File: src/rtl/hs_pkg.sv
// Shared types and constants for the handshake receive side.
package hs_pkg;

  localparam int unsigned RX_SYNC_MIN = 2;

  typedef enum logic [1:0] {
    RESYNC     = 2'd0,
    IDLE       = 2'd1,
    WAIT_SPACE = 2'd2,
    ACK        = 2'd3
  } rx_state_t;

endpackage

File: src/rtl/sync_ff_m.sv
// Multi-flop synchroniser for a single asynchronous level; clears to 0 on reset.
module sync_ff_m #(
  parameter int unsigned STAGES = 2
) (
  input  logic aclk,
  input  logic reset,
  input  logic d,
  output logic q
);

  logic [STAGES-1:0] r_chain;

  always_ff @(posedge aclk) begin
    if (!reset) begin
      r_chain <= '0;
    end else begin
      r_chain <= {r_chain[STAGES-2:0], d};
    end
  end

  assign q = r_chain[STAGES-1];

endmodule

File: src/rtl/hs_sync_rx_m.sv
// 4-phase bundled-data receiver: synchronises in_req, captures in_data into a
// small FIFO, returns in_ack and presents words on a valid/ready interface.
module hs_sync_rx_m
  import hs_pkg::*;
#(
  parameter int unsigned WIDTH       = 32,
  parameter int unsigned DEPTH       = 4,
  parameter int unsigned SYNC_STAGES = 2
) (
  input  logic                         aclk,
  input  logic                         reset,
  input  logic                         in_req,
  output logic                         in_ack,
  input  logic [WIDTH-1:0]             in_data,
  output logic                         out_valid,
  input  logic                         out_ready,
  output logic [WIDTH-1:0]             out_data,
  output logic [$clog2(DEPTH+1)-1:0]   count
);

  localparam int unsigned SYNC_N = (SYNC_STAGES < RX_SYNC_MIN) ? RX_SYNC_MIN : SYNC_STAGES;
  localparam int unsigned AW     = $clog2(DEPTH);
  localparam int unsigned PW     = AW + 1;
  localparam int unsigned CW     = $clog2(DEPTH + 1);

  logic              w_req_s;
  rx_state_t         r_state;
  rx_state_t         w_state_nxt;
  logic              r_ack;
  logic              w_ack_nxt;
  logic              w_push;
  logic              w_pop;
  logic              w_full;
  logic [SYNC_N-1:0] r_settle;
  logic              r_armed;
  logic [PW-1:0]     r_wr_ptr;
  logic [PW-1:0]     r_rd_ptr;
  logic [CW-1:0]     r_count;
  logic [WIDTH-1:0]  r_mem [DEPTH];

  sync_ff_m #(.STAGES(SYNC_N)) u_req_sync (
    .aclk  (aclk),
    .reset (reset),
    .d     (in_req),
    .q     (w_req_s)
  );

  assign w_full    = (r_wr_ptr[AW] != r_rd_ptr[AW]) &&
                     (r_wr_ptr[AW-1:0] == r_rd_ptr[AW-1:0]);
  assign out_valid = (r_count != '0);
  assign w_pop     = out_valid && out_ready;
  assign out_data  = r_mem[r_rd_ptr[AW-1:0]];
  assign count     = r_count;
  assign in_ack    = r_ack;

  // Handshake sequencing; a capture needs r_armed, i.e. a genuinely low request
  // seen after the synchroniser has refilled, since its reset zeros look "low".
  always_comb begin
    w_state_nxt = r_state;
    w_ack_nxt   = 1'b0;
    w_push      = 1'b0;
    case (r_state)
      RESYNC: begin
        if (!w_req_s) w_state_nxt = IDLE;
      end
      IDLE: begin
        if (w_req_s && r_armed) begin
          if (!w_full) begin
            w_push      = 1'b1;
            w_ack_nxt   = 1'b1;
            w_state_nxt = ACK;
          end else begin
            w_state_nxt = WAIT_SPACE;
          end
        end
      end
      WAIT_SPACE: begin
        if (!w_full) begin
          w_push      = 1'b1;
          w_ack_nxt   = 1'b1;
          w_state_nxt = ACK;
        end
      end
      ACK: begin
        if (w_req_s) begin
          w_ack_nxt = 1'b1;
        end else begin
          w_state_nxt = IDLE;
        end
      end
      default: w_state_nxt = RESYNC;
    endcase
  end

  always_ff @(posedge aclk) begin
    if (!reset) begin
      r_state  <= RESYNC;
      r_ack    <= 1'b0;
      r_settle <= '0;
      r_armed  <= 1'b0;
    end else begin
      r_state  <= w_state_nxt;
      r_ack    <= w_ack_nxt;
      r_settle <= {r_settle[SYNC_N-2:0], 1'b1};
      r_armed  <= r_armed | (r_settle[SYNC_N-1] & ~w_req_s);
    end
  end

  // FIFO storage, wrap-bit pointers and occupancy.
  always_ff @(posedge aclk) begin
    if (!reset) begin
      r_wr_ptr <= '0;
      r_rd_ptr <= '0;
      r_count  <= '0;
      for (int unsigned i = 0; i < DEPTH; i++) begin
        r_mem[AW'(i)] <= '0;
      end
    end else begin
      if (w_push) begin
        r_mem[r_wr_ptr[AW-1:0]] <= in_data;
        r_wr_ptr                <= r_wr_ptr + PW'(1);
      end
      if (w_pop) begin
        r_rd_ptr <= r_rd_ptr + PW'(1);
      end
      case ({w_push, w_pop})
        2'b10:   r_count <= r_count + CW'(1);
        2'b01:   r_count <= r_count - CW'(1);
        default: r_count <= r_count;
      endcase
    end
  end

endmodule

File: config.mk
export PLATFORM = ihp-sg13g2
export DESIGN_NAME = hs_sync_rx_m
export DESIGN_NICKNAME = d
export VERILOG_FILES = /design/src/rtl/hs_pkg.sv /design/src/rtl/sync_ff_m.sv /design/src/rtl/hs_sync_rx_m.sv
export SDC_FILE = /design/constraint.sdc
export NUM_CORES = 1
export LEC_CHECK = 0
export BUFFER_PORTS_ARGS = -buffer_cell sg13g2_buf_4
export CAP_MARGIN = 10
export CELL_PAD_IN_SITES_DETAIL_PLACEMENT = 1
export CELL_PAD_IN_SITES_GLOBAL_PLACEMENT = 1
export CORE_MARGIN = 20
export CORE_UTILIZATION = 41
export CTS_BUF_LIST = sg13g2_buf_4
export CTS_CLUSTER_DIAMETER = 200
export DETAILED_ROUTE_END_ITERATION = 8
export GPL_TIMING_DRIVEN = 0
export PLACE_DENSITY_LB_ADDON = 0.1
export REMOVE_ABC_BUFFERS = 1
export SYNTH_ARGS = -nofsm -noshare
export SYNTH_HDL_FRONTEND = slang
export SYNTH_SLANG_ARGS = --single-unit
File: constraint.sdc
create_clock -name aclk -period 1.5 [get_ports aclk]
set_clock_uncertainty 0.2 [all_clocks]
set_input_delay 0.225 -clock aclk [delete_from_list [all_inputs] [get_ports aclk]]
set_output_delay 0.225 -clock aclk [all_outputs]
set_load 0.02 [all_outputs]
# == Word-level counts from Yosys, hierarchy flattened ==
# Memory sizes are Yosys's and may differ from the RTL's. A register that Yosys moved wholly into a read port is not among the register bits.
# Cells that the tools add are included.
# word_totals
mem_bits_rw,128
memories,1
regBits,17
elab_cells,57
# mem_list
name,depth,word_bits,read_ports,rd_ports_with_merged_regs,write_ports,line_no,text
r_mem,4,32,1,1,4,hs_sync_rx_m.sv:39,logic [WIDTH-1:0] r_mem [DEPTH];
# op_classes
reduce_logical,9
n_bitwise,3
n_addsub,4
n_eq_ne,10
mux,21
# op_table
operator,n
two-way mux 32 bit,1
OR reduction 32 bit,1
two-way mux 2 bit,6
two-way mux 1 bit,10
adder 3 x 1 -> 3 bit (second input constant),3
== test 2 bit (second input constant),3
!= test 2 bit (second input constant),3
case mux 2 bit (3 select lines),1
case mux 3 bit (2 select lines),1
== test 2 x 1 -> 1 bit (second input constant),2
logical AND 1 bit,3
case mux 1 bit (3 select lines),1
AND reduction 3 bit,1
nonzero test 3 bit,1
subtractor 3 x 1 -> 3 bit (second input constant),1
== test 2 bit,1
zero test 2 bit,1
case mux 1 bit (2 select lines),1
nonzero test 2 bit,1
OR reduction 2 bit,1
bitwise AND 1 bit,1
!= test 1 bit,1
inverter 1 bit,1
OR 1 bit,1

# == Depth between registers and ports, before layout ==
# Gate-level depths: netlist (run 1).
# depth
depth_word,10
ltp_mapped,8

# == Hierarchy ==
# A second synthesis (run 1) with hierarchy kept.
# unflattened
hier_cells,596
hier_area_um2,12802.4
# modules_own_cells
module,area_per_inst_um2,cells_each,instances
hs_sync_rx_m,12679.0,591,1
sync_ff_m,123.4,5,1

# == Least setup slack after synthesis (run 1) ==
# OpenSTA, ideal clock, no wires.
# synth_path
path_kind,register to register
from,register r_wr_ptr[0]
to,memory r_mem[0][21]
n_path_buf,3
synth_period_minus_slack_ps,1399
t_arrival_ps,1082
setup_ps,117
setup_slack_ps,101
stages_incl_launch_ff,9
cell_sequence,dfrbpq_1 > xnor2_1 > and3_1 > buf_4 > or4_1 > buf_8 > buf_16 > mux2_1 > and2_1
# synth_lines
element,line_no,text
from (decl),hs_sync_rx_m.sv:36,logic [PW-1:0] r_wr_ptr;
from (signal assigned),hs_sync_rx_m.sv:121,r_wr_ptr <= r_wr_ptr + PW'(1);
to (decl),hs_sync_rx_m.sv:39,

==> results of run 1 <==
==> sequential cells by signal (all words and copies together) (netlist names), named ones only <==
signal and count:
r_rd_ptr 3, r_armed 1, r_state 2, r_mem 128, r_settle 2, r_wr_ptr 3
in_ack 1, u_req_sync.r_chain 2, count 3
==> power groups by stage <==
stage	sequential, mW	combinational (mW)	clock (mW)
finish	5.35	0.669	2.32
global route	5.35	0.711	2.54
CTS	5.35	0.610	2.32
detailed placement	5.41	0.488	0
global placement	5.45	0.441	0
floorplan	5.44	0.283	0
==> cells by family (layout without fill, tap and decap cells) <==
logic type / after synthesis / in the layout / share of synthesized area (%)
AO/OA/AOI/OAI: 107 / 107 / 7.421
multiplexers: 65 / 65 / 13.85
buffers and inverters: 58 / 311 / 5.542
other: 1 / 147 / 0.05528
XOR/XNOR: 10 / 10 / 1.106
flip-flops: 147 / 147 / 54.85
AND/OR/NAND/NOR: 263 / 263 / 17.18
==> final timing paths <==
kind / depth (start not counted) / start / to / slack (ns)
min: 3 / reset / r_mem[0][4] / 0.02
max reg2reg: 9 / u_req_sync.r_chain[1] / r_mem[2][9] / -0.15
min reg2reg: 1 / r_settle[0] / r_settle[1] / 0.07
max: 9 / u_req_sync.r_chain[1] / r_mem[2][9] / -0.15
==> per-layer routing <==
layer | vias up | share of wire [%] | track usage [%]
Metal1 | 3016 | - | -
Metal2 | 2751 | 59 | 22.38
Metal3 | 107 | 38 | 12.38
Metal4 | 0 | 2.2 | 0.2118
Metal5 | - | 0 | 0
==> final cells by class <==
type,instances,share of cell area [%]
Timing Repair Buffer,242,24.24
Sequential cell,147,36.77
Clock inverter,13,0.3604
Tie cell,147,5.433
Clock buffer,49,3.622
Multi-Input combinational cell,445,29.38
Inverter,7,0.1940
==> cell usage after synthesis (all sizes together) (4+ instances only) <==
| master | instances | area [µm²] |
|---|---|---|
| dfrbpq | 147 | 7201 |
| a21oi | 103 | 934.4 |
| nand2 | 98 | 711.2 |
| nand2b | 96 | 870.9 |
| buf | 51 | 689.5 |
| and2 | 37 | 335.7 |
| mux2 | 33 | 598.8 |
| mux4 | 32 | 1219 |
| nor2 | 13 | 94.35 |
| inv | 7 | 38.10 |
| xnor2 | 7 | 101.6 |
| nand3 | 5 | 45.36 |
| nor4 | 4 | 76.20 |
==> what timing repair did <==
action,in CTS,in global routing
pin swaps,8,87
setup buffers,28,37
endpoints found under the hold margin,136,0
gates resized for setup,130,242
endpoints found under the setup margin,162,162
hold buffers,36,0
==> per-stage QoR <==
step | TNS, ns | setup slack [ns] | instances | utilization (%) | cell area, µm²
final | -11.92 | -0.1501 | 1050 | 63.24 | 19640
after global routing | -24.18 | -0.2417 | 1050 | 63.24 | 19640
after CTS | -10.31 | -0.1710 | 1015 | 56.03 | 17400
after detailed placement | -69.38 | -0.7236 | 892 | 48.57 | 15080
after global placement | -272.50 | -2.079 | 818 | 46.84 | 14540
after floorplan | -106.03 | -0.8519 | 746 | - | 13500
==> worst min-delay path, cell delays in order <==
cell	delay [ns]
buf_4	0.06
buf_1	0.18
and2_1	0.11
==> impl_metrics.env, run 1 <==
export IMPL_status="complete, but fails checks"
export IMPL_violations="fanout limit, setup timing"
export IMPL_final_cell_mix="147 x tiehi, 137 x dfrbpq_1, 124 x buf_4"
export IMPL_layout_commonest_cell="tiehi"
export IMPL_fin_total_pwr_mw=8.341
export IMPL_p_sw_share_pct=16.80
export IMPL_p_comb_share_pct=8.0
export IMPL_crit_path_end_kind="flop"
export IMPL_grt_overflow_total=0
export IMPL_clkPwrFrac_pct=27.8
export IMPL_final_nets=1075
export IMPL_ys_ff_latch=147
export IMPL_nWellTaps=0
export IMPL_pwr_share_seq_pct=64.2
export IMPL_grt_pass1_vias=6291
export IMPL_post_route_cells_drive_above_1_share_pct=33.71
export IMPL_hold_viol=0
export IMPL_postSynthCellCount=651
export IMPL_min_period_ns=1.650
export IMPL_wl_metal4_um=721
export IMPL_p_int_mw=6.939
export IMPL_ir_drop_mv=4.814
export IMPL_critPathArrivalTime_ns=1.71
export IMPL_drc_errors=0
export IMPL_worstPathCellList="nand3_1, mux2_2, nor4_2, buf_4, buf_8, buf_2, buf_8, nand2_1, a21oi_1"
export IMPL_drt_wl_total_mm=32.79
export IMPL_setup_worst_path_class="flop to flop"
export IMPL_die_w_um=218.9
export IMPL_die_h_um=218.9
export IMPL_holdWs_ns=0.02304
export IMPL_placement_io_buffers=72
export IMPL_metal2Wirelength_mm=19.45
export IMPL_n_antenna_cell=0
export IMPL_clkTransAtPathRegs_ns=0.05
export IMPL_hp_class="input port to flop"
export IMPL_seq_area_frac_synth_pct=54.85
export IMPL_rows=46
export IMPL_crit_family="simple AND/OR/NAND/NOR gates"
export IMPL_wl_per_cell_um=31.23
export IMPL_critPathBufInv=4
export IMPL_cpMostUsedCell="buf_8"
export IMPL_power_density_nw_per_um2=424.8
export IMPL_synthFlopType="dfrbpq_1"
export IMPL_fillers=1815
export IMPL_drtPass1Iterations=4
export IMPL_num_vias=5874
export IMPL_core_area_um2=31050
export IMPL_grt_first_pass_wirelength_mm=46.14
export IMPL_crit_fanout=5
export IMPL_max_stage_delay_ns=0.24
export IMPL_synth_cell_types=27
export IMPL_critPathLaunchType="flop"
export IMPL_drt_iter0_drc=292
export IMPL_tightest_slew_ns=0.2522
export IMPL_clk_latency_ns=0.40
export IMPL_min_period_over_period_pct=110.0
export IMPL_cts_htree_levels=5
export IMPL_p_leak_nw=788.6
export IMPL_required_ns=1.56
export IMPL_place_congestion=0.5075
export IMPL_area_growth_pct=49.56
export IMPL_max_cap_violations=0
export IMPL_grt_start_max_net_pins=17
export IMPL_vias_per_cell=5.594
export IMPL_cts_buffers=49
export IMPL_power_switching_mw=1.401
export IMPL_finalSetupViolations=148
export IMPL_hpwl_mm=21.26
export IMPL_num_io_pins=73
export IMPL_cts_sinks=147
export IMPL_start_util_pct=42.29
export IMPL_synth_cell_area_um2=13130
export IMPL_cts_root_buf="buf_4"
export IMPL_die_area_um2=47940
export IMPL_crit_path_top_delay_cell="nor4_2"
export IMPL_slew_headroom_pct=89.94
export IMPL_cts_tree="done"
export IMPL_rsz0062_at_grt="yes"
export IMPL_antenna_left=0
export IMPL_area_sequential_um2=7220
export IMPL_max_freq_mhz=606.0
export IMPL_slew_violations=0
export IMPL_multiInputGateArea_um2=5770
export IMPL_grt_total_usage_pct=8.450
export IMPL_yosysWarnings=1
export IMPL_cts_max_path_buffers=3
export IMPL_antenna_found_initial=0
export IMPL_wl_metal3_mm=12.62
export IMPL_syn_avg_cell_area_um2=20.17
export IMPL_layout_setup_ws_ns=-0.1501
export IMPL_drv_fanout=1
Note: power is estimated with default switching activity, not from simulation.
==> run 2: changes to the inputs <==
--- a/config.mk
+++ b/config.mk
@@ -16,7 +16,9 @@
 export DETAILED_ROUTE_END_ITERATION = 8
 export GPL_TIMING_DRIVEN = 0
 export PLACE_DENSITY_LB_ADDON = 0.1
+export RECOVER_POWER = 100
 export REMOVE_ABC_BUFFERS = 1
 export SYNTH_ARGS = -nofsm -noshare
 export SYNTH_HDL_FRONTEND = slang
+export SYNTH_HIERARCHICAL = 1
 export SYNTH_SLANG_ARGS = --single-unit
==> run 2 against run 1 <==
  * Core utilization is 5.0 points lower
  * The run still ends with fanout limit, setup timing unresolved
  * Power is 2.3% lower
  * Combinational power is 19% lower
  * Final cell count is 7.1% lower
==> impl_metrics.env, run 2 <==
export IMPL_grt_overflow_total=0
export IMPL_place_congestion=0.5172
export IMPL_critPathBufInv=3
export IMPL_whs_path_depth=1
export IMPL_die_h_um=216.7
export IMPL_hpwl_mm=20.46
export IMPL_largest_register="r_mem"
export IMPL_core_area_um2=30630
export IMPL_min_from="u_req_sync/r_chain[0]"
export IMPL_postSynthCellCount=596
export IMPL_wl_per_cell_um=29.85
export IMPL_p_leak_nw=864.0
export IMPL_worstPathCellList="buf_8, buf_16, mux4_1, buf_4"
export IMPL_start_util_pct=41.80
export IMPL_rsz0062_at_grt="yes"
export IMPL_grt_pass1_vias=5861
export IMPL_r2r_start="r_state[0]"
export IMPL_critPathLaunchType="flop"
export IMPL_max_stage_delay_ns=0.26
export IMPL_grt_first_pass_wirelength_mm=43.99
export IMPL_placed_area_um2=14590
export IMPL_drt_wl_total_mm=29.10
export IMPL_rows=46
export IMPL_final_nets=1000
export IMPL_crit_path_top_delay_cell="mux4_1"
export IMPL_finalSetupViolations=123
export IMPL_pwr_share_seq_pct=65.4
export IMPL_crit_family="buffers and inverters"
export IMPL_netlist_top_cells_area="dfrbpq_1 56%, mux4_1 9.5%, a21o_1 9.5%, and2_1 7.1%, nand2_1 3.9%"
export IMPL_wl_metal4_um=257
export IMPL_power_switching_mw=1.292
export IMPL_hold_viol=0
export IMPL_die_area_um2=46960
export IMPL_hold_end="u_req_sync/r_chain[1]"
export IMPL_layout_commonest_cell="tiehi"
export IMPL_seq_area_frac_synth_pct=56.25
export IMPL_critPathArrivalTime_ns=1.18
export IMPL_synthDominantCellAreaShare_pct=56.25
export IMPL_vias_per_cell=5.375
export IMPL_antenna_found_initial=0
export IMPL_clkPwrFrac_pct=27.9
export IMPL_yosysMostFrequentCell="dfrbpq_1"
export IMPL_drt_iter0_drc=190
export IMPL_num_io_pins=73
export IMPL_cts_sinks=147
export IMPL_rr_worst_depth=8
export IMPL_antenna_left=0
export IMPL_slew_headroom_pct=90.08
export IMPL_required_ns=1.07
export IMPL_status="complete, but fails checks"
export IMPL_cts_htree_levels=5
export IMPL_n_antenna_cell=0
export IMPL_cts_max_path_buffers=3
export IMPL_r2r_end="r_mem[0][29]"
export IMPL_crit_fanout=8
export IMPL_synthFlopType="dfrbpq_1"
export IMPL_post_route_cells_drive_above_1_share_pct=20.72
export IMPL_setup_worst_path_class="flop to output port"
export IMPL_num_vias=5241
export IMPL_yosysWarnings=4
export IMPL_grt_total_usage_pct=8.224
export IMPL_synth_cell_types=32
export IMPL_grt_start_max_net_pins=17
export IMPL_max_freq_mhz=622.6
export IMPL_crit_path_end_kind="output port"
export IMPL_layout_setup_ws_ns=-0.1062
export IMPL_setup_tns_final_ns=-5.084
export IMPL_area_growth_pct=39.23
export IMPL_clk_latency_ns=0.40
export IMPL_clkTransAtPathRegs_ns=0.04
export IMPL_largest_reg_flops=128
export IMPL_die_w_um=216.7
export IMPL_power_density_nw_per_um2=457.0
export IMPL_place_ws_ns=-1.033
export IMPL_ys_ff_latch=147
export IMPL_yosys_top_cells_count="147 x dfrbpq_1, 100 x and2_1, 96 x a21o_1"
export IMPL_max_cap_violations=0
export IMPL_p_comb_share_pct=6.7
export IMPL_rrSetupSlack_ns=-0.05
export IMPL_ir_drop_mv=9.234
export IMPL_p_int_mw=6.854
export IMPL_final_cell_mix="147 x tiehi, 141 x dfrbpq_1, 119 x buf_4"
export IMPL_fillers=1846
export IMPL_cts_tree="done"
export IMPL_syn_avg_cell_area_um2=21.48
export IMPL_violations="fanout limit, setup timing"
export IMPL_wl_metal3_mm=11.87
export IMPL_synth_top_area_cell="dfrbpq_1"
export IMPL_drv_fanout=1
export IMPL_min_period_ns=1.606
export IMPL_hp_class="flop to flop"
export IMPL_tightest_slew_ns=0.2488
export IMPL_drtPass1Iterations=4
export IMPL_cts_buffers=49
export IMPL_slew_violations=0
export IMPL_metal2Wirelength_mm=16.97
export IMPL_cts_root_buf="buf_4"
export IMPL_placement_io_buffers=72
export IMPL_final_area_um2=17820
export IMPL_synth_cell_area_um2=12800
export IMPL_drc_errors=0
export IMPL_nWellTaps=0
export IMPL_p_sw_share_pct=15.86
export IMPL_min_period_over_period_pct=107.1
[run 2: layout make-up]
type	count	area (µm²)	area share (%)
multi-input cells	392	4835	27.13
clock inverters	13	70.76	0.3970
clock buffers	49	711.2	3.990
flip-flops and latches	147	7212	40.46
repair buffers	220	3890	21.82
inverters	7	38.10	0.2138
tie cells	147	1067	5.985
[run 2: how the worst max path moves through the flow]
| stage | start | endpoint | depth (start not counted) |
|---|---|---|---|
| CTS | flop | out_data[4] | 4 |
| global route | flop | out_data[14] | 4 |
| floorplan | r_state[0] | r_wr_ptr[1] | 4 |
| finish | flop | out_data[7] | 4 |
| detailed placement | reset | r_mem[1][0] | 11 |
| global placement | reset | r_mem[1][24] | 5 |
[run 2: worst register-to-register path: cells and delay by family (launching register included)]
family	cells	stage delay, ns
DFF	1	0.21
and+or+nand+nor	3	0.43
AOI/OAI and AO/OA	2	0.29
buffers and inverters	3	0.31
[run 2: cell families (layout without fill, tap and decap cells)]
logic type / after synthesis / in the layout / share of synthesized area (%)
AO/OA/AOI/OAI: 142 / 142 / 12.92
multiplexers: 33 / 33 / 9.666
AND/OR/NAND/NOR: 207 / 207 / 13.87
flip-flops: 147 / 147 / 56.25
other: 2 / 147 / 0.1134
buffers and inverters: 55 / 289 / 6.037
XOR/XNOR: 10 / 10 / 1.134
[run 2: power groups by stage]
stage	clock [mW]	sequential [mW]	combinational, mW
floorplan	0	5.41	0.189
global placement	0	5.42	0.332
detailed placement	0	5.39	0.367
CTS	2.31	5.33	0.502
global route	2.52	5.32	0.583
finish	2.27	5.33	0.543
[run 2: what timing repair did]
action,CTS,global route
setup buffers,31,24
resized for setup,129,70
hold buffers,36,0
endpoints found under the setup margin,161,149
pin swaps,22,70
endpoints found under the hold margin,132,0
[run 2: layer usage]
metal,up-vias,track usage [%],part of all wire [%]
Metal4,0,0,0.88
Metal3,35,12.52,41
Metal2,2398,21.37,58
Metal1,2808,-,-
Metal5,-,0,0
[run 2: stage by stage]
stage               hold slack, ns  power (mW)  cells  util [%]
floorplan                  0.04864       5.598    693         -
global placement           0.05137       5.751    765     46.24
detailed placement         0.05968       5.760    824     47.64
CTS                        0.02998       8.136    951     55.35
global route               0.06761       8.423    975     58.19
finish                     0.05988       8.146    975     58.19
==> run 3: changes to the inputs <==
--- a/config.mk
+++ b/config.mk
@@ -17,7 +17,6 @@
 export GPL_TIMING_DRIVEN = 0
 export PLACE_DENSITY_LB_ADDON = 0.1
 export RECOVER_POWER = 100
-export REMOVE_ABC_BUFFERS = 1
 export SYNTH_ARGS = -nofsm -noshare
 export SYNTH_HDL_FRONTEND = slang
 export SYNTH_HIERARCHICAL = 1
==> run 3 against run 2 <==
  * The run still ends with fanout limit, setup timing unresolved
  * Critical path depth rose by 1
  * Non-clock buffer count rose by 29
  * Combinational power rose by 13%
  * Flip-flop and latch count did not move
  * Hold slack improved by 0.0063 ns
  * Final cell count rose by 3.0%
  * Die area did not move
  * Wire length rose by 11%
  * Critical endpoint is now out_data[23]
  * Largest power group unchanged
  * Highest routed layer unchanged
==> impl_metrics.env, run 3 (same netlist as run 2, synthesis figures left out) <==
export IMPL_finalSetupViolations=153
export IMPL_holdWs_ns=0.06615
export IMPL_drv_fanout=1
export IMPL_grt_total_usage_pct=9.173
export IMPL_cts_buffers=49
export IMPL_largest_reg_flops=128
export IMPL_placed_area_um2=15160
export IMPL_vias_per_cell=5.573
export IMPL_required_ns=1.07
export IMPL_post_route_cells_drive_above_1_share_pct=25.30
export IMPL_place_congestion=0.5201
export IMPL_p_leak_nw=811.9
export IMPL_cts_tree="done"
export IMPL_hp_class="flop to flop"
export IMPL_slew_headroom_pct=89.56
export IMPL_max_cap_violations=0
export IMPL_largest_register="r_mem"
export IMPL_hold_viol=0
export IMPL_rsz0062_at_grt="yes"
export IMPL_placement_io_buffers=72
export IMPL_final_nets=1029
export IMPL_n_antenna_cell=0
export IMPL_place_ws_ns=-0.6304
export IMPL_final_cell_mix="147 x tiehi, 141 x dfrbpq_1, 117 x buf_4"
export IMPL_drt_iter0_drc=267
export IMPL_core_area_um2=30630
export IMPL_violations="fanout limit, setup timing"
export IMPL_crit_path_end_kind="output port"
export IMPL_min_period_over_period_pct=109.5
export IMPL_final_area_um2=19070
export IMPL_clk_latency_ns=0.40
export IMPL_setup_worst_path_class="flop to output port"
export IMPL_max_freq_mhz=608.9
export IMPL_wl_per_cell_um=32.04
export IMPL_status="complete, but fails checks"
export IMPL_drt_wl_total_mm=32.17
export IMPL_grt_overflow_total=0
export IMPL_num_vias=5595
export IMPL_clkTransAtPathRegs_ns=0.04
export IMPL_rows=46
export IMPL_setup_tns_final_ns=-9.873
export IMPL_die_w_um=216.7
export IMPL_critPathLaunchType="flop"
export IMPL_crit_fanout=8
export IMPL_critPathArrivalTime_ns=1.22
export IMPL_antenna_left=0
export IMPL_grt_start_max_net_pins=17
export IMPL_layout_commonest_cell="tiehi"
export IMPL_cts_max_path_buffers=3
export IMPL_grt_pass1_vias=6179
export IMPL_area_growth_pct=48.97
export IMPL_layout_setup_ws_ns=-0.1423
export IMPL_ir_drop_mv=6.430
export IMPL_die_area_um2=46960
export IMPL_drtPass1Iterations=4
export IMPL_nWellTaps=0
export IMPL_antenna_found_initial=0
export IMPL_grt_first_pass_wirelength_mm=48.21
export IMPL_cts_root_buf="buf_4"
export IMPL_slew_violations=0
export IMPL_die_h_um=216.7
export IMPL_start_util_pct=41.80
export IMPL_cts_sinks=147
export IMPL_whs_path_depth=1
export IMPL_min_period_ns=1.642
export IMPL_power_density_nw_per_um2=431.6
export IMPL_cts_htree_levels=5
export IMPL_rr_worst_depth=10
export IMPL_num_io_pins=73
export IMPL_drc_errors=0
export IMPL_tightest_slew_ns=0.2618
export IMPL_hpwl_mm=21.85
-- run 3: cell count changes in the layout (fill, tap and decap cells not counted), sizes merged --
cell,change
buf,+29
dlygate4sd2,+1
dlygate4sd3,-1
-- run 3: stage by stage --
stage | power, mW | cells | util, %
6_report | 8.231 | 1004 | 62.26
5_1_grt | 8.495 | 1004 | 62.26
4_1_cts | 8.199 | 987 | 60.96
3_5_place_dp | 5.791 | 849 | 49.50
3_3_place_gp | 5.768 | 813 | 48.64
2_1_floorplan | 5.628 | 741 | -
-- run 3: repair_timing --
action                     4_1_cts  5_1_grt
pin swaps                      100       24
hold buffers                    35        0
hold endpoints to repair       136        0
setup endpoints to repair      161      167
gates resized for setup        189       38
cloned                           0        0
setup buffers                   45       28
-- run 3: per-layer routing --
metal   vias up  GRT usage (%)  routed length [µm]
Metal5        -              0                   0
Metal4        0         0.3550                 733
Metal3       89          13.01               12610
Metal2     2633          24.71               18820
Metal1     2873              -                   -
-- run 3: layout make-up --
cell class | count | area (µm²)
buffer | 38 | 990.7
clock buffer | 49 | 711.2
clock inverter | 13 | 70.76
fill | 1779 | 11560
inverter | 7 | 38.10
multi-input combinational | 392 | 4917
sequential | 147 | 7212
tie | 147 | 1067
timing repair buffer | 211 | 4064
-- run 3: worst paths after layout --
path,slack (ns),to,from
setup / recovery,-0.14,out_data[23],flop
hold / removal,0.07,u_req_sync/r_chain[1],u_req_sync/r_chain[0]
setup reg to reg,-0.09,r_mem[2][1],r_state[0]
hold reg to reg,0.07,u_req_sync/r_chain[1],u_req_sync/r_chain[0]
-- run 3: critical path, stage by stage, from the launching register on --
cell	delay [ns]
dfrbpq_2	0.22
buf_8	0.09
buf_16	0.07
buf_1	0.09
mux4_1	0.25
buf_4	0.10
-- run 3: power breakdown --
part	internal [mW]	switching, mW
clock network	1.22	1.07
logic	0.363	0.248
registers	5.32	0.0111
total	6.90	1.33
